### src/rtl/mem_port_arbiter_if.sv
// rtl/mem_port_arbiter_if.sv - fetch, data and shared memory port bundle for mem_port_arbiter
interface mem_port_arbiter_if;
  // instruction fetch requester
  logic        if_req;
  logic [63:0] if_addr;
  logic        if_flush;
  logic [31:0] if_rdata;
  logic        if_valid;
  // MEM-stage data requester
  logic        dm_req;
  logic        dm_we;
  logic [63:0] dm_addr;
  logic [63:0] dm_wdata;
  logic [7:0]  dm_wstrb;
  logic [63:0] dm_rdata;
  logic        dm_valid;
  // shared memory port
  logic        mem_req;
  logic        mem_we;
  logic [63:0] mem_addr;
  logic [63:0] mem_wdata;
  logic [7:0]  mem_wstrb;
  logic        mem_gnt;
  logic        mem_rvalid;
  logic [63:0] mem_rdata;
  // hazard unit stalls
  logic        stall_if;
  logic        stall_m;

  // arbiter side
  modport slave (
    input  if_req, if_addr, if_flush,
    output if_rdata, if_valid,
    input  dm_req, dm_we, dm_addr, dm_wdata, dm_wstrb,
    output dm_rdata, dm_valid,
    output mem_req, mem_we, mem_addr, mem_wdata, mem_wstrb,
    input  mem_gnt, mem_rvalid, mem_rdata,
    output stall_if, stall_m
  );

  // pipeline and memory side
  modport master (
    output if_req, if_addr, if_flush,
    input  if_rdata, if_valid,
    output dm_req, dm_we, dm_addr, dm_wdata, dm_wstrb,
    input  dm_rdata, dm_valid,
    input  mem_req, mem_we, mem_addr, mem_wdata, mem_wstrb,
    output mem_gnt, mem_rvalid, mem_rdata,
    input  stall_if, stall_m
  );
endinterface

### src/rtl/mem_port_arbiter.sv
// rtl/mem_port_arbiter.sv - single-outstanding arbiter sharing one memory port between fetch and data
module mem_port_arbiter (
  input  logic                 clk,
  input  logic                 rst,
  mem_port_arbiter_if.slave    bus
);

  typedef enum logic [1:0] {
    IDLE      = 2'd0,
    WAIT_GNT  = 2'd1,
    WAIT_RESP = 2'd2
  } state_t;

  localparam logic [2:0] STARVE_LIMIT = 3'd4;

  state_t      state_q;
  logic        owner_dm_q;    // 1 = data transaction, 0 = fetch
  logic        kill_q;        // current fetch was flushed; swallow its completion
  logic        done_q;        // a transaction completed last cycle; hold off arbitration
  logic [2:0]  starve_cnt_q;
  logic        sel_hi_q;      // fetch word lives in the upper half of the doubleword

  logic        mem_req_q;
  logic        mem_we_q;
  logic [63:0] mem_addr_q;
  logic [63:0] mem_wdata_q;
  logic [7:0]  mem_wstrb_q;

  logic [31:0] if_rdata_q;
  logic        if_valid_q;
  logic [63:0] dm_rdata_q;
  logic        dm_valid_q;

  logic        arb_en;
  logic        starved;
  logic        grant_dm;
  logic        grant_if;
  logic        busy_fetch;
  logic [2:0]  starve_cnt_d;
  logic        kill_d;

  // Address bits below the doubleword are not needed: the port is doubleword-wide
  // and fetch only needs bit 2 to pick its half.
  logic        unused_addr_bits;
  assign unused_addr_bits = ^{bus.if_addr[1:0], bus.dm_addr[2:0]};

  // Arbitration decision, starvation counter and kill flag next-state
  always_comb begin
    arb_en       = (state_q == IDLE) && !done_q;
    starved      = (starve_cnt_q == STARVE_LIMIT) && bus.if_req;
    grant_dm     = arb_en && bus.dm_req && !starved;
    grant_if     = arb_en && bus.if_req && !grant_dm;
    busy_fetch   = (state_q != IDLE) && !owner_dm_q;

    starve_cnt_d = starve_cnt_q;
    if (!bus.if_req || grant_if) begin
      starve_cnt_d = 3'd0;
    end else if (grant_dm && (starve_cnt_q != STARVE_LIMIT)) begin
      starve_cnt_d = starve_cnt_q + 3'd1;
    end

    // a flush in the same cycle as the response still suppresses that response
    kill_d = kill_q;
    if (busy_fetch && bus.if_flush) begin
      kill_d = 1'b1;
    end
  end

  // Transaction FSM with registered port and completion outputs
  always_ff @(posedge clk) begin
    if (rst) begin
      state_q      <= IDLE;
      owner_dm_q   <= 1'b0;
      kill_q       <= 1'b0;
      done_q       <= 1'b0;
      starve_cnt_q <= 3'd0;
      sel_hi_q     <= 1'b0;
      mem_req_q    <= 1'b0;
      mem_we_q     <= 1'b0;
      mem_addr_q   <= 64'd0;
      mem_wdata_q  <= 64'd0;
      mem_wstrb_q  <= 8'd0;
      if_rdata_q   <= 32'd0;
      if_valid_q   <= 1'b0;
      dm_rdata_q   <= 64'd0;
      dm_valid_q   <= 1'b0;
    end else begin
      if_valid_q   <= 1'b0;
      dm_valid_q   <= 1'b0;
      done_q       <= 1'b0;
      starve_cnt_q <= starve_cnt_d;
      kill_q       <= kill_d;

      case (state_q)
        IDLE: begin
          if (grant_dm) begin
            owner_dm_q  <= 1'b1;
            mem_we_q    <= bus.dm_we;
            mem_addr_q  <= {bus.dm_addr[63:3], 3'b000};
            mem_wdata_q <= bus.dm_wdata;
            mem_wstrb_q <= bus.dm_wstrb;
            mem_req_q   <= 1'b1;
            state_q     <= WAIT_GNT;
          end else if (grant_if) begin
            owner_dm_q  <= 1'b0;
            mem_we_q    <= 1'b0;
            mem_addr_q  <= {bus.if_addr[63:3], 3'b000};
            mem_wdata_q <= 64'd0;
            mem_wstrb_q <= 8'd0;
            sel_hi_q    <= bus.if_addr[2];
            mem_req_q   <= 1'b1;
            state_q     <= WAIT_GNT;
          end
        end

        WAIT_GNT: begin
          if (bus.mem_gnt) begin
            mem_req_q <= 1'b0;
            state_q   <= WAIT_RESP;
          end
        end

        WAIT_RESP: begin
          if (bus.mem_rvalid) begin
            state_q <= IDLE;
            done_q  <= 1'b1;
            kill_q  <= 1'b0;
            if (owner_dm_q) begin
              dm_rdata_q <= bus.mem_rdata;
              dm_valid_q <= 1'b1;
            end else if (!kill_d) begin
              if_rdata_q <= sel_hi_q ? bus.mem_rdata[63:32] : bus.mem_rdata[31:0];
              if_valid_q <= 1'b1;
            end
          end
        end

        default: begin
          state_q   <= IDLE;
          mem_req_q <= 1'b0;
        end
      endcase
    end
  end

  assign bus.mem_req   = mem_req_q;
  assign bus.mem_we    = mem_we_q;
  assign bus.mem_addr  = mem_addr_q;
  assign bus.mem_wdata = mem_wdata_q;
  assign bus.mem_wstrb = mem_wstrb_q;

  assign bus.if_rdata  = if_rdata_q;
  assign bus.if_valid  = if_valid_q;
  assign bus.dm_rdata  = dm_rdata_q;
  assign bus.dm_valid  = dm_valid_q;

  // hazard stalls follow the live requests so a new request stalls immediately
  assign bus.stall_if  = bus.if_req & ~if_valid_q;
  assign bus.stall_m   = bus.dm_req & ~dm_valid_q;

endmodule

### src/flat_wrapper.sv
// flat-port wrapper written by rule: the top's interface ports become plain ports
module mem_port_arbiter_flat 
  (clk, rst, bus_if_req, bus_if_addr, bus_if_flush, bus_if_rdata, bus_if_valid, bus_dm_req, bus_dm_we, bus_dm_addr, bus_dm_wdata, bus_dm_wstrb, bus_dm_rdata, bus_dm_valid, bus_mem_req, bus_mem_we, bus_mem_addr, bus_mem_wdata, bus_mem_wstrb, bus_mem_gnt, bus_mem_rvalid, bus_mem_rdata, bus_stall_if, bus_stall_m);
  mem_port_arbiter_if bus_i ();
  input  logic clk;
  input  logic rst;
  input wire logic [$bits(bus_i.if_req)-1:0] bus_if_req;
  input wire logic [$bits(bus_i.if_addr)-1:0] bus_if_addr;
  input wire logic [$bits(bus_i.if_flush)-1:0] bus_if_flush;
  output wire logic [$bits(bus_i.if_rdata)-1:0] bus_if_rdata;
  output wire logic [$bits(bus_i.if_valid)-1:0] bus_if_valid;
  input wire logic [$bits(bus_i.dm_req)-1:0] bus_dm_req;
  input wire logic [$bits(bus_i.dm_we)-1:0] bus_dm_we;
  input wire logic [$bits(bus_i.dm_addr)-1:0] bus_dm_addr;
  input wire logic [$bits(bus_i.dm_wdata)-1:0] bus_dm_wdata;
  input wire logic [$bits(bus_i.dm_wstrb)-1:0] bus_dm_wstrb;
  output wire logic [$bits(bus_i.dm_rdata)-1:0] bus_dm_rdata;
  output wire logic [$bits(bus_i.dm_valid)-1:0] bus_dm_valid;
  output wire logic [$bits(bus_i.mem_req)-1:0] bus_mem_req;
  output wire logic [$bits(bus_i.mem_we)-1:0] bus_mem_we;
  output wire logic [$bits(bus_i.mem_addr)-1:0] bus_mem_addr;
  output wire logic [$bits(bus_i.mem_wdata)-1:0] bus_mem_wdata;
  output wire logic [$bits(bus_i.mem_wstrb)-1:0] bus_mem_wstrb;
  input wire logic [$bits(bus_i.mem_gnt)-1:0] bus_mem_gnt;
  input wire logic [$bits(bus_i.mem_rvalid)-1:0] bus_mem_rvalid;
  input wire logic [$bits(bus_i.mem_rdata)-1:0] bus_mem_rdata;
  output wire logic [$bits(bus_i.stall_if)-1:0] bus_stall_if;
  output wire logic [$bits(bus_i.stall_m)-1:0] bus_stall_m;
  assign bus_i.if_req = bus_if_req;
  assign bus_i.if_addr = bus_if_addr;
  assign bus_i.if_flush = bus_if_flush;
  assign bus_if_rdata = bus_i.if_rdata;
  assign bus_if_valid = bus_i.if_valid;
  assign bus_i.dm_req = bus_dm_req;
  assign bus_i.dm_we = bus_dm_we;
  assign bus_i.dm_addr = bus_dm_addr;
  assign bus_i.dm_wdata = bus_dm_wdata;
  assign bus_i.dm_wstrb = bus_dm_wstrb;
  assign bus_dm_rdata = bus_i.dm_rdata;
  assign bus_dm_valid = bus_i.dm_valid;
  assign bus_mem_req = bus_i.mem_req;
  assign bus_mem_we = bus_i.mem_we;
  assign bus_mem_addr = bus_i.mem_addr;
  assign bus_mem_wdata = bus_i.mem_wdata;
  assign bus_mem_wstrb = bus_i.mem_wstrb;
  assign bus_i.mem_gnt = bus_mem_gnt;
  assign bus_i.mem_rvalid = bus_mem_rvalid;
  assign bus_i.mem_rdata = bus_mem_rdata;
  assign bus_stall_if = bus_i.stall_if;
  assign bus_stall_m = bus_i.stall_m;
  mem_port_arbiter u_core (.clk(clk), .rst(rst), .bus(bus_i));
endmodule
### config.mk
export PLATFORM = ihp-sg13g2
export DESIGN_NAME = mem_port_arbiter_flat
export DESIGN_NICKNAME = d
export VERILOG_FILES = /design/src/rtl/mem_port_arbiter_if.sv /design/src/rtl/mem_port_arbiter.sv /design/src/flat_wrapper.sv
export SDC_FILE = /design/constraint.sdc
export NUM_CORES = 1
export LEC_CHECK = 0
export BUFFER_PORTS_ARGS = -buffer_cell sg13g2_buf_2
export CELL_PAD_IN_SITES_DETAIL_PLACEMENT = 1
export CELL_PAD_IN_SITES_GLOBAL_PLACEMENT = 2
export CORE_AREA = 18 18 243 358
export DETAILED_ROUTE_END_ITERATION = 8
export DIE_AREA = 0 0 261 376
export PLACE_DENSITY_LB_ADDON = 0.1
export SYNTH_ARGS = -nofsm -noshare
export SYNTH_HDL_FRONTEND = slang
export SYNTH_SLANG_ARGS = --single-unit
### constraint.sdc
create_clock -name clk -period 1.1 [get_ports clk]
set_input_delay 0.11 -clock clk [delete_from_list [all_inputs] [get_ports clk]]
set_output_delay 0.11 -clock clk [all_outputs]
set_load 0.01 [all_outputs]
==> results of run 1 <==
Yosys cell counts (2+ instances only):
cell type	n
nand2_1	265
buf_8	10
nand3b_1	2
nor2_1	47
inv_1	64
and2_1	3
nor3_2	30
buf_4	5
buf_2	62
buf_1	44
a21oi_1	143
nor2_2	30
nand2b_1	2
nor2b_1	5
nand3_1	74
mux2_1	33
dfrbpq_1	242
o21ai_1	3
a22oi_1	63
a221oi_1	62
nor3_1	6
critical path: cells and delay by family (launching register included):
family | cells | cell delay (ps)
buffers and inverters | 4 | 360
AND/OR/NAND/NOR | 3 | 300
flip-flops | 1 | 180
AO/OA/AOI/OAI | 1 | 170
power by group:
group	total [µW]	switching, µW	internal (µW)
clock	8440	2880	5560
sequential	12700	196	12500
combinational	4190	1800	2390
total	25400	4880	20500
worst max path at each step:
| stage | start | endpoint | slack, ps | cells after the start |
|---|---|---|---|---|
| after floorplan | u_core.state_q[0] | u_core.bus.if_rdata[0] | -6 | 7 |
| after global placement | u_core.state_q[1] | u_core.bus.mem_addr[28] | -130 | 7 |
| after detailed placement | u_core.state_q[0] | u_core.bus.mem_addr[44] | -230 | 8 |
| after CTS | u_core.state_q[0] | u_core.bus.mem_addr[6] | -50 | 9 |
| after global routing | u_core.done_q | u_core.bus.mem_addr[6] | -140 | 9 |
| final | u_core.done_q | u_core.bus.mem_addr[62] | -80 | 8 |
area by class of cell:
| cell class | instances | area [µm²] | area share [%] |
|---|---|---|---|
| Tie cell | 245 | 1780 | 4.79 |
| Sequential cell | 242 | 11900 | 31.9 |
| Timing Repair Buffer | 974 | 12900 | 34.8 |
| Clock buffer | 42 | 1910 | 5.13 |
| Inverter | 64 | 348 | 0.938 |
| Multi-Input combinational cell | 775 | 8320 | 22.4 |
flip-flops by register name (all words and copies together), names as in the netlist, 2 cells and up:
name	count
u_core.starve_cnt_q	3
u_core.bus.mem_addr	61
u_core.bus.if_rdata	32
u_core.bus.mem_wstrb	8
u_core.bus.mem_wdata	64
u_core.state_q	2
u_core.bus.dm_rdata	64
metrics by stage:
stage | cells | hold slack (ps) | instance area, µm² | worst slack, ps | util [%]
after global placement | 2053 | 280 | 29000 | -132 | 38.3
after CTS | 2323 | 0.205 | 35600 | -47.7 | 47.1
final | 2342 | 33.1 | 37100 | -75.2 | 49.2
after detailed placement | 2055 | 284 | 29000 | -225 | 38.3
after floorplan | 1448 | 216 | 22700 | -6.21 | -
after global routing | 2342 | -0.473 | 37100 | -143 | 49.2
kinds of logic (layout without fill, tap and decap cells):
family                 Yosys count  in the layout  share of synthesized area (%)
AOI/OAI and AO/OA              272            272                           13.9
buffers and inverters          186           1080                           7.55
DFF                            242            242                           56.5
muxes                           33             33                           2.85
other                            2            245                         0.0692
and+or+nand+nor                470            470                           19.1
what timing repair did:
action                     4_1_cts  5_1_grt
pin swaps                       94       65
cloned                           0        0
gates resized for setup        157      201
hold buffers                   207        2
setup endpoints to repair      186      233
hold endpoints to repair       175        2
setup buffers                   21       19
per-layer routing:
metal	global-route usage [%]	vias up	routed length, µm
Metal1	-	6370	-
Metal4	0	0	349
Metal2	21.4	5553	36600
Metal5	0	-	0
Metal3	17.2	72	36900
==> flow_summary.yaml, run 1 <==
yosys:
  synthTopCellsByArea: "dfrbpq_1, nand2_1, a21oi_1, a221oi_1, a22oi_1"
  syn_avg_cell_area_um2: 17.4
  yosysUniqueCellTypes: 31
  yosys_warnings: 1
  synth_top_flop_cell: "dfrbpq_1"
  synth_area_leader_cell: "dfrbpq_1"
  ys_ff_latch: 242
  syn_inst: 1205
  synth_top_area_share_pct: 56.5
  yosysSeqAreaShare_pct: 56.5
  netlist_area_um2: 21000
pwr:
  p_leak_uw: 2.54
  p_total_uw: 25400
  power_density_nw_per_um2: 683
  ir_worst_vdd_mv: 22.5
die:
  die_w_um: 261
  nWellTaps: 0
  coreArea_um2: 75600
  initial_core_util_pct: 27.8
  rows: 89
  ioPinCount: 510
  chipHeight_um: 376
  dieArea_um2: 98100
timing:
  max_freq_mhz: 851
  setup_slack_ps: -75.2
  finalCritPeriodShare_pct: 107
  setup_tns_ps: -4410
  worst_slew_pin_slew_ps: 250
  rsz0062_at_grt: "yes"
  drv_slew: 0
  fin_crit_ps: 1180
  hold_viol: 0
  relSlewSlack_pct: 90.0
  drv_fanout: 0
  fin_worst_skew_ps: 5.72
  setup_violations: 168
placed_design:
  io_buffer_count: 501
  gp_congestion: 0.623
  hpwlAfterDp_mm: 57.7
routing:
  wire_per_inst_um: 31.5
  ant_nets: 0
  wl_mm: 73.9
  first_pass_iters: 4
  drcViolationCount: 0
  num_vias: 11995
  vias_per_cell: 5.12
  first_iter_violations: 357
clock_network:
  cts.sinks: 242
  clkLatencyLatePin_ps: 270
  cts_tree: "built"
  path_clk_slew_ps: 30
  cts_root_buffer: "buf_16"
  clk_path_buf_depth: 3
  cts-buffers-inserted: 40
  htreeDepth: 3
final_layout:
  num_antenna_cells: 0
  syn_to_final_growth_pct: 77.0
  final_common_cell: "buf_2"
  fillers: 5009
  layout_common_cells: "buf_2, tiehi, dfrbpq_1, dlygate4sd3_1, nand2_1"
  drive_above_1_share_pct: 41.5
  layout.nets: 2614
hold_path:
  worstHoldStart: "bus_dm_addr[5]"
  min_to: "u_core.bus.mem_addr[5]"
  hold_depth: 3
  hp-class: "primary input to flop"
status:
  violations: "negative setup slack"
  run_status: "finished, violations left"
setup_path:
  startpoint_type: "flop"
  critPathSlowestCell: "dfrbpq_2"
  timing.rr.start: "u_core.done_q"
  r2r-end: "u_core.bus.mem_addr[62]"
  cp_cell_sequence: "nor3_2 -> buf_8 -> and2_2 -> buf_8 -> buf_16 -> buf_16 -> nand2_2 -> a221oi_1"
  reg2reg_depth: 8
  slowest_delay_ps: 180
  end_kind: "flop"
  crit_required_ps: 1210
  cp.arrival_ps: 1280
  regToRegSetupSlack_ps: -80
  crit_type: "flop to flop"
  cp_max_fo: 8
global_routing:
  grt_usage_pct: 9.55
  grt_pass1_wl_mm: 106
  grt_pass1_vias: 13513
  grt_overflow: 0
  antenna_found_initial: 0
  grt_max_degree: 9
flow_run:
  drv_cap: 0
No activity file was read; power rests on OpenSTA's default activity.
==> run 2: changes to the inputs <==
--- a/config.mk
+++ b/config.mk
@@ -8,10 +8,12 @@
 export BUFFER_PORTS_ARGS = -buffer_cell sg13g2_buf_2
 export CELL_PAD_IN_SITES_DETAIL_PLACEMENT = 1
 export CELL_PAD_IN_SITES_GLOBAL_PLACEMENT = 2
-export CORE_AREA = 18 18 243 358
+export CORE_AREA = 18 18 239 352
+export CTS_BUF_LIST = sg13g2_buf_8
 export DETAILED_ROUTE_END_ITERATION = 8
-export DIE_AREA = 0 0 261 376
+export DIE_AREA = 0 0 257 370
 export PLACE_DENSITY_LB_ADDON = 0.1
+export SETUP_SLACK_MARGIN = 0.02
 export SYNTH_ARGS = -nofsm -noshare
 export SYNTH_HDL_FRONTEND = slang
 export SYNTH_SLANG_ARGS = --single-unit
==> flow_summary.yaml, run 2 (synthesis results as in run 1) <==
clock_network:
  clk_path_buf_depth: 3
  cts_root_buffer: "buf_8"
  cts.sinks: 242
  cts_tree: "built"
  cts-buffers-inserted: 40
  htreeDepth: 3
  path_clk_slew_ps: 30
  clkLatencyLatePin_ps: 290
routing:
  ant_nets: 0
  first_pass_iters: 4
  wl_mm: 76.4
  num_vias: 12344
  first_iter_violations: 428
  wire_per_inst_um: 31.8
  vias_per_cell: 5.14
  route.metal4.wl_um: 969
  drcViolationCount: 0
  wl_metal2_mm: 38.2
  metal3_length_mm: 37.2
setup_path:
  cp_max_fo: 8
  startpoint_type: "flop"
  end_kind: "flop"
  crit_family: "simple AND/OR/NAND/NOR gates"
  worst_path_most_repeated_cell: "buf_16"
  crit_buf_inv: 3
  timing.rr.start: "u_core.done_q"
  slowest_delay_ps: 190
  cp_cell_sequence: "nor3_2 -> buf_8 -> and2_2 -> buf_16 -> buf_16 -> nand2_2 -> a221oi_1"
  r2r-end: "u_core.bus.mem_addr[55]"
  cp_num_cells: 7
  crit_type: "flop to flop"
  cp.arrival_ps: 1300
  cp-startpoint: "u_core.done_q"
  crit_required_ps: 1240
  critPathSlowestCell: "dfrbpq_2"
  regToRegSetupSlack_ps: -60
  crit_end: "u_core.bus.mem_addr[55]"
  reg2reg_depth: 7
die:
  rows: 88
  ioPinCount: 510
  chipHeight_um: 370
  die_w_um: 257
  nWellTaps: 0
  coreArea_um2: 73300
  initial_core_util_pct: 28.6
  dieArea_um2: 95100
final_layout:
  finish.utilization_pct: 52.8
  num_antenna_cells: 0
  layout.nets: 2673
  layoutNonFillerInstCount: 2401
  final_common_cell: "buf_2"
  layout_common_cells: "buf_2, dlygate4sd3_1, tiehi, dfrbpq_1, nand2_2"
  syn_to_final_growth_pct: 84.5
  drive_above_1_share_pct: 47.9
  fillers: 4736
global_routing:
  grt_pass1_wl_mm: 109
  antenna_found_initial: 0
  grt_overflow: 0
  grt_pass1_vias: 14055
  grt_usage_pct: 10.2
  grt_max_degree: 9
timing:
  relSlewSlack_pct: 89.1
  fin_crit_ps: 1160
  max_freq_mhz: 862
  drv_fanout: 0
  hold_viol: 0
  setup_violations: 180
  worst_slew_pin_slew_ps: 272
  drv_slew: 0
  setup_slack_ps: -60.6
  fin_worst_skew_ps: 8.66
  rsz0062_at_grt: "yes"
  finalCritPeriodShare_pct: 106
pwr:
  ir_worst_vdd_mv: 11.5
  p_total_uw: 22500
  p_leak_uw: 2.33
  power_density_nw_per_um2: 582
placed_design:
  io_buffer_count: 501
  dp_cells: 2064
  hpwlAfterDp_mm: 57.1
  gp_congestion: 0.633
status:
  run_status: "finished, violations left"
  violations: "negative setup slack"
flow_run:
  drv_cap: 0
hold_path:
  hp-class: "primary input to flop"
-- run 2: what timing repair did --
action                                 4_1_cts  5_1_grt
endpoints found under the hold margin      196        2
hold buffers                               256        2
pin swaps                                  133      237
resized for setup                          263      310
setup buffers                               15       25
setup endpoints to repair                  234      237
-- run 2: how the worst min path moves through the flow --
| stage | from | end | slack [ps] | cells past startpoint |
|---|---|---|---|---|
| 3_5_place_dp | u_core.bus.mem_wdata[30] | u_core.bus.mem_wdata[30] | 290 | 2 |
| 6_report | bus_dm_wstrb[4] | u_core.bus.mem_wstrb[4] | 40 | 3 |
| 3_3_place_gp | u_core.bus.mem_wstrb[7] | u_core.bus.mem_wstrb[7] | 280 | 2 |
| 2_1_floorplan | bus_mem_rdata[0] | u_core.bus.dm_rdata[0] | 220 | 2 |
| 4_1_cts | bus_dm_addr[22] | u_core.bus.mem_addr[22] | 1 | 3 |
| 5_1_grt | bus_dm_wdata[30] | u_core.bus.mem_wdata[30] | 2 | 3 |
-- run 2: metal layers --
metal	GRT usage [%]	vias to the layer above	share of wire [%]
Metal5	0	-	0.0052
Metal4	0.121	2	1.3
Metal3	18.0	116	49
Metal2	22.9	5727	50
Metal1	-	6499	-
-- run 2: power by group --
| part | total, µW | switching [µW] | internal, µW |
|---|---|---|---|
| Sequential | 12700 | 202 | 12500 |
| Clock | 5200 | 2430 | 2770 |
| Combinational | 4620 | 1940 | 2680 |
| Total | 22500 | 4570 | 18000 |
-- run 2: final cells by class --
type	instances	area, µm²	share of cell area [%]
inverter	64	348	0.900
multi-input combinational	775	9050	23.4
sequential	242	11900	30.6
tie	245	1780	4.59
timing repair buffer	1033	14700	37.9
clock inverter	1	18.1	0.0469
clock buffer	41	967	2.50
-- run 2: worst reg2reg max path, delay by kind of cell, from the launching register on --
family | cells | stage delay (ps)
AOI/OAI and AO/OA | 1 | 160
buffers and inverters | 3 | 310
DFF | 1 | 190
and+or+nand+nor | 3 | 350
-- run 2: stage by stage --
stage	setup TNS [ps]	cell area (µm²)	hold slack, ps	setup slack (ps)
6_report	-3700	38700	39.9	-60.6
5_1_grt	-19950	38700	2.37	-141
4_1_cts	-7640	36200	1.47	-61.0
3_5_place_dp	-20530	29100	286	-212
3_3_place_gp	-19940	29100	281	-174
2_1_floorplan	-168	22800	216	-6.21
==> run 3: changes to the inputs <==
--- a/config.mk
+++ b/config.mk
@@ -8,10 +8,10 @@
 export BUFFER_PORTS_ARGS = -buffer_cell sg13g2_buf_2
 export CELL_PAD_IN_SITES_DETAIL_PLACEMENT = 1
 export CELL_PAD_IN_SITES_GLOBAL_PLACEMENT = 2
-export CORE_AREA = 18 18 239 352
+export CORE_AREA = 22 22 243 356
 export CTS_BUF_LIST = sg13g2_buf_8
 export DETAILED_ROUTE_END_ITERATION = 8
-export DIE_AREA = 0 0 257 370
+export DIE_AREA = 0 0 265 378
 export PLACE_DENSITY_LB_ADDON = 0.1
 export SETUP_SLACK_MARGIN = 0.02
 export SYNTH_ARGS = -nofsm -noshare
==> flow_summary.yaml, run 3 (synthesis results as in run 1) <==
timing:
  worst_slew_pin_slew_ps: 269
  fin_worst_skew_ps: 9.80
  fin_crit_ps: 1180
  setup_violations: 198
  max_freq_mhz: 848
  hold_viol: 0
  setup_tns_ps: -4560
  setup_slack_ps: -79.7
  rsz0062_at_grt: "yes"
  finalCritPeriodShare_pct: 107
  relSlewSlack_pct: 89.3
  drv_slew: 0
  drv_fanout: 0
setup_path:
  reg2reg_depth: 7
  r2r-end: "u_core.bus.mem_addr[63]"
  crit_type: "flop to flop"
  end_kind: "flop"
  regToRegSetupSlack_ps: -80
  timing.rr.start: "u_core.state_q[0]"
  cp.arrival_ps: 1320
  startpoint_type: "flop"
  crit_required_ps: 1240
  cp_max_fo: 7
hold_path:
  hp-class: "primary input to flop"
  min_to: "u_core.kill_q"
  hold_depth: 3
  worstHoldStart: "bus_if_flush"
final_layout:
  layout.nets: 2654
  drive_above_1_share_pct: 48.4
  fillers: 4763
  final_common_cell: "buf_2"
  num_antenna_cells: 0
  multi_input_area_um2: 9050
  layout_common_cells: "buf_2, dlygate4sd3_1, tiehi, dfrbpq_1, nand2_2"
  register_area_um2: 11900
  syn_to_final_growth_pct: 82.1
routing:
  num_vias: 12318
  drcViolationCount: 0
  route.metal4.wl_um: 634
  metal3_length_mm: 38.7
  wl_mm: 77.7
  first_pass_iters: 4
  wl_metal2_mm: 38.4
  vias_per_cell: 5.17
  wire_per_inst_um: 32.6
  ant_nets: 0
  first_iter_violations: 451
placed_design:
  gp_congestion: 0.623
  io_buffer_count: 501
  hpwlAfterDp_mm: 58.7
  place_ws_ps: -169
clock_network:
  cts_root_buffer: "buf_8"
  htreeDepth: 3
  cts_tree: "built"
  cts-buffers-inserted: 40
  clkLatencyLatePin_ps: 300
  clk_path_buf_depth: 3
  cts.sinks: 242
  path_clk_slew_ps: 40
die:
  rows: 88
  die_w_um: 265
  dieArea_um2: 100000
  chipHeight_um: 378
  nWellTaps: 0
  coreArea_um2: 73400
  ioPinCount: 510
  initial_core_util_pct: 28.6
global_routing:
  grt_overflow: 0
  grt_max_degree: 9
  grt_pass1_wl_mm: 111
  grt_pass1_vias: 14076
  grt_usage_pct: 9.88
  antenna_found_initial: 0
pwr:
  p_leak_uw: 2.36
  power_density_nw_per_um2: 586
  ir_worst_vdd_mv: 12.0
  p_total_uw: 22400
status:
  run_status: "finished, violations left"
  violations: "negative setup slack"
flow_run:
  drv_cap: 0
==> run 3: changes by cell type in the layout (fill, tap and decap cells not counted), moves of 5 or more <==
cell	before	now
buf_16	69	59
buf_2	535	542
buf_4	12	19
nand2_2	188	193
nand2_1	77	72
buf_1	88	66
==> run 3: critical path, cell delays in order, from the launching register on <==
cell	delay (ps)
dfrbpq_2	190
nor3_2	140
buf_8	120
and2_2	160
buf_16	130
buf_16	80
nand2_2	30
a221oi_1	170
==> run 3: how the worst max path moves through the flow <==
stage	from	end	slack, ps	cells after the start
4_1_cts	u_core.state_q[0]	u_core.bus.dm_rdata[12]	-70	10
5_1_grt	u_core.state_q[0]	u_core.bus.mem_addr[31]	-150	7
3_3_place_gp	u_core.state_q[1]	u_core.bus.mem_addr[20]	-110	7
3_5_place_dp	u_core.state_q[1]	u_core.bus.mem_addr[39]	-170	7
6_report	u_core.state_q[0]	u_core.bus.mem_addr[63]	-80	7
2_1_floorplan	u_core.state_q[0]	u_core.bus.if_rdata[0]	-6	7
==> run 3: area by class of cell <==
class	count	share of cell area, %
tie	245	4.65
timing repair buffer	1014	37.1
inverter	64	0.911
multi-input combinational	775	23.7
clock inverter	2	0.0427
clock buffer	41	2.53
sequential	242	31.0
==> run 3: per-layer routing <==
layer	vias up	global-route usage, %	share of wire [%]
Metal5	-	0	0
Metal4	0	0.0259	0.82
Metal3	107	17.6	50
Metal2	5759	22.2	49
Metal1	6452	-	-
==> run 3: stage by stage <==
step | cell area, µm² | cells | hold WS [ps] | util [%]
after floorplan | 22800 | 1448 | 216 | -
after global placement | 29200 | 2048 | 277 | 39.7
after detailed placement | 29200 | 2048 | 285 | 39.7
after CTS | 36400 | 2369 | -40.1 | 49.5
after global routing | 38200 | 2383 | 22.6 | 52.0
final | 38200 | 2383 | 47.9 | 52.0
==> run 3: what timing repair did <==
action	in CTS	in global routing
endpoints found under the hold margin	199	1
setup buffers	20	14
hold buffers	259	1
gates cloned	0	0
endpoints found under the setup margin	233	234
pin swaps	113	245
resized for setup	276	253
==> run 3: power breakdown <==
part / total [µW] / internal (µW) / switching [µW]
Combinational: 4470 / 2540 / 1930
Sequential: 12700 / 12500 / 197
Clock: 5230 / 2770 / 2470
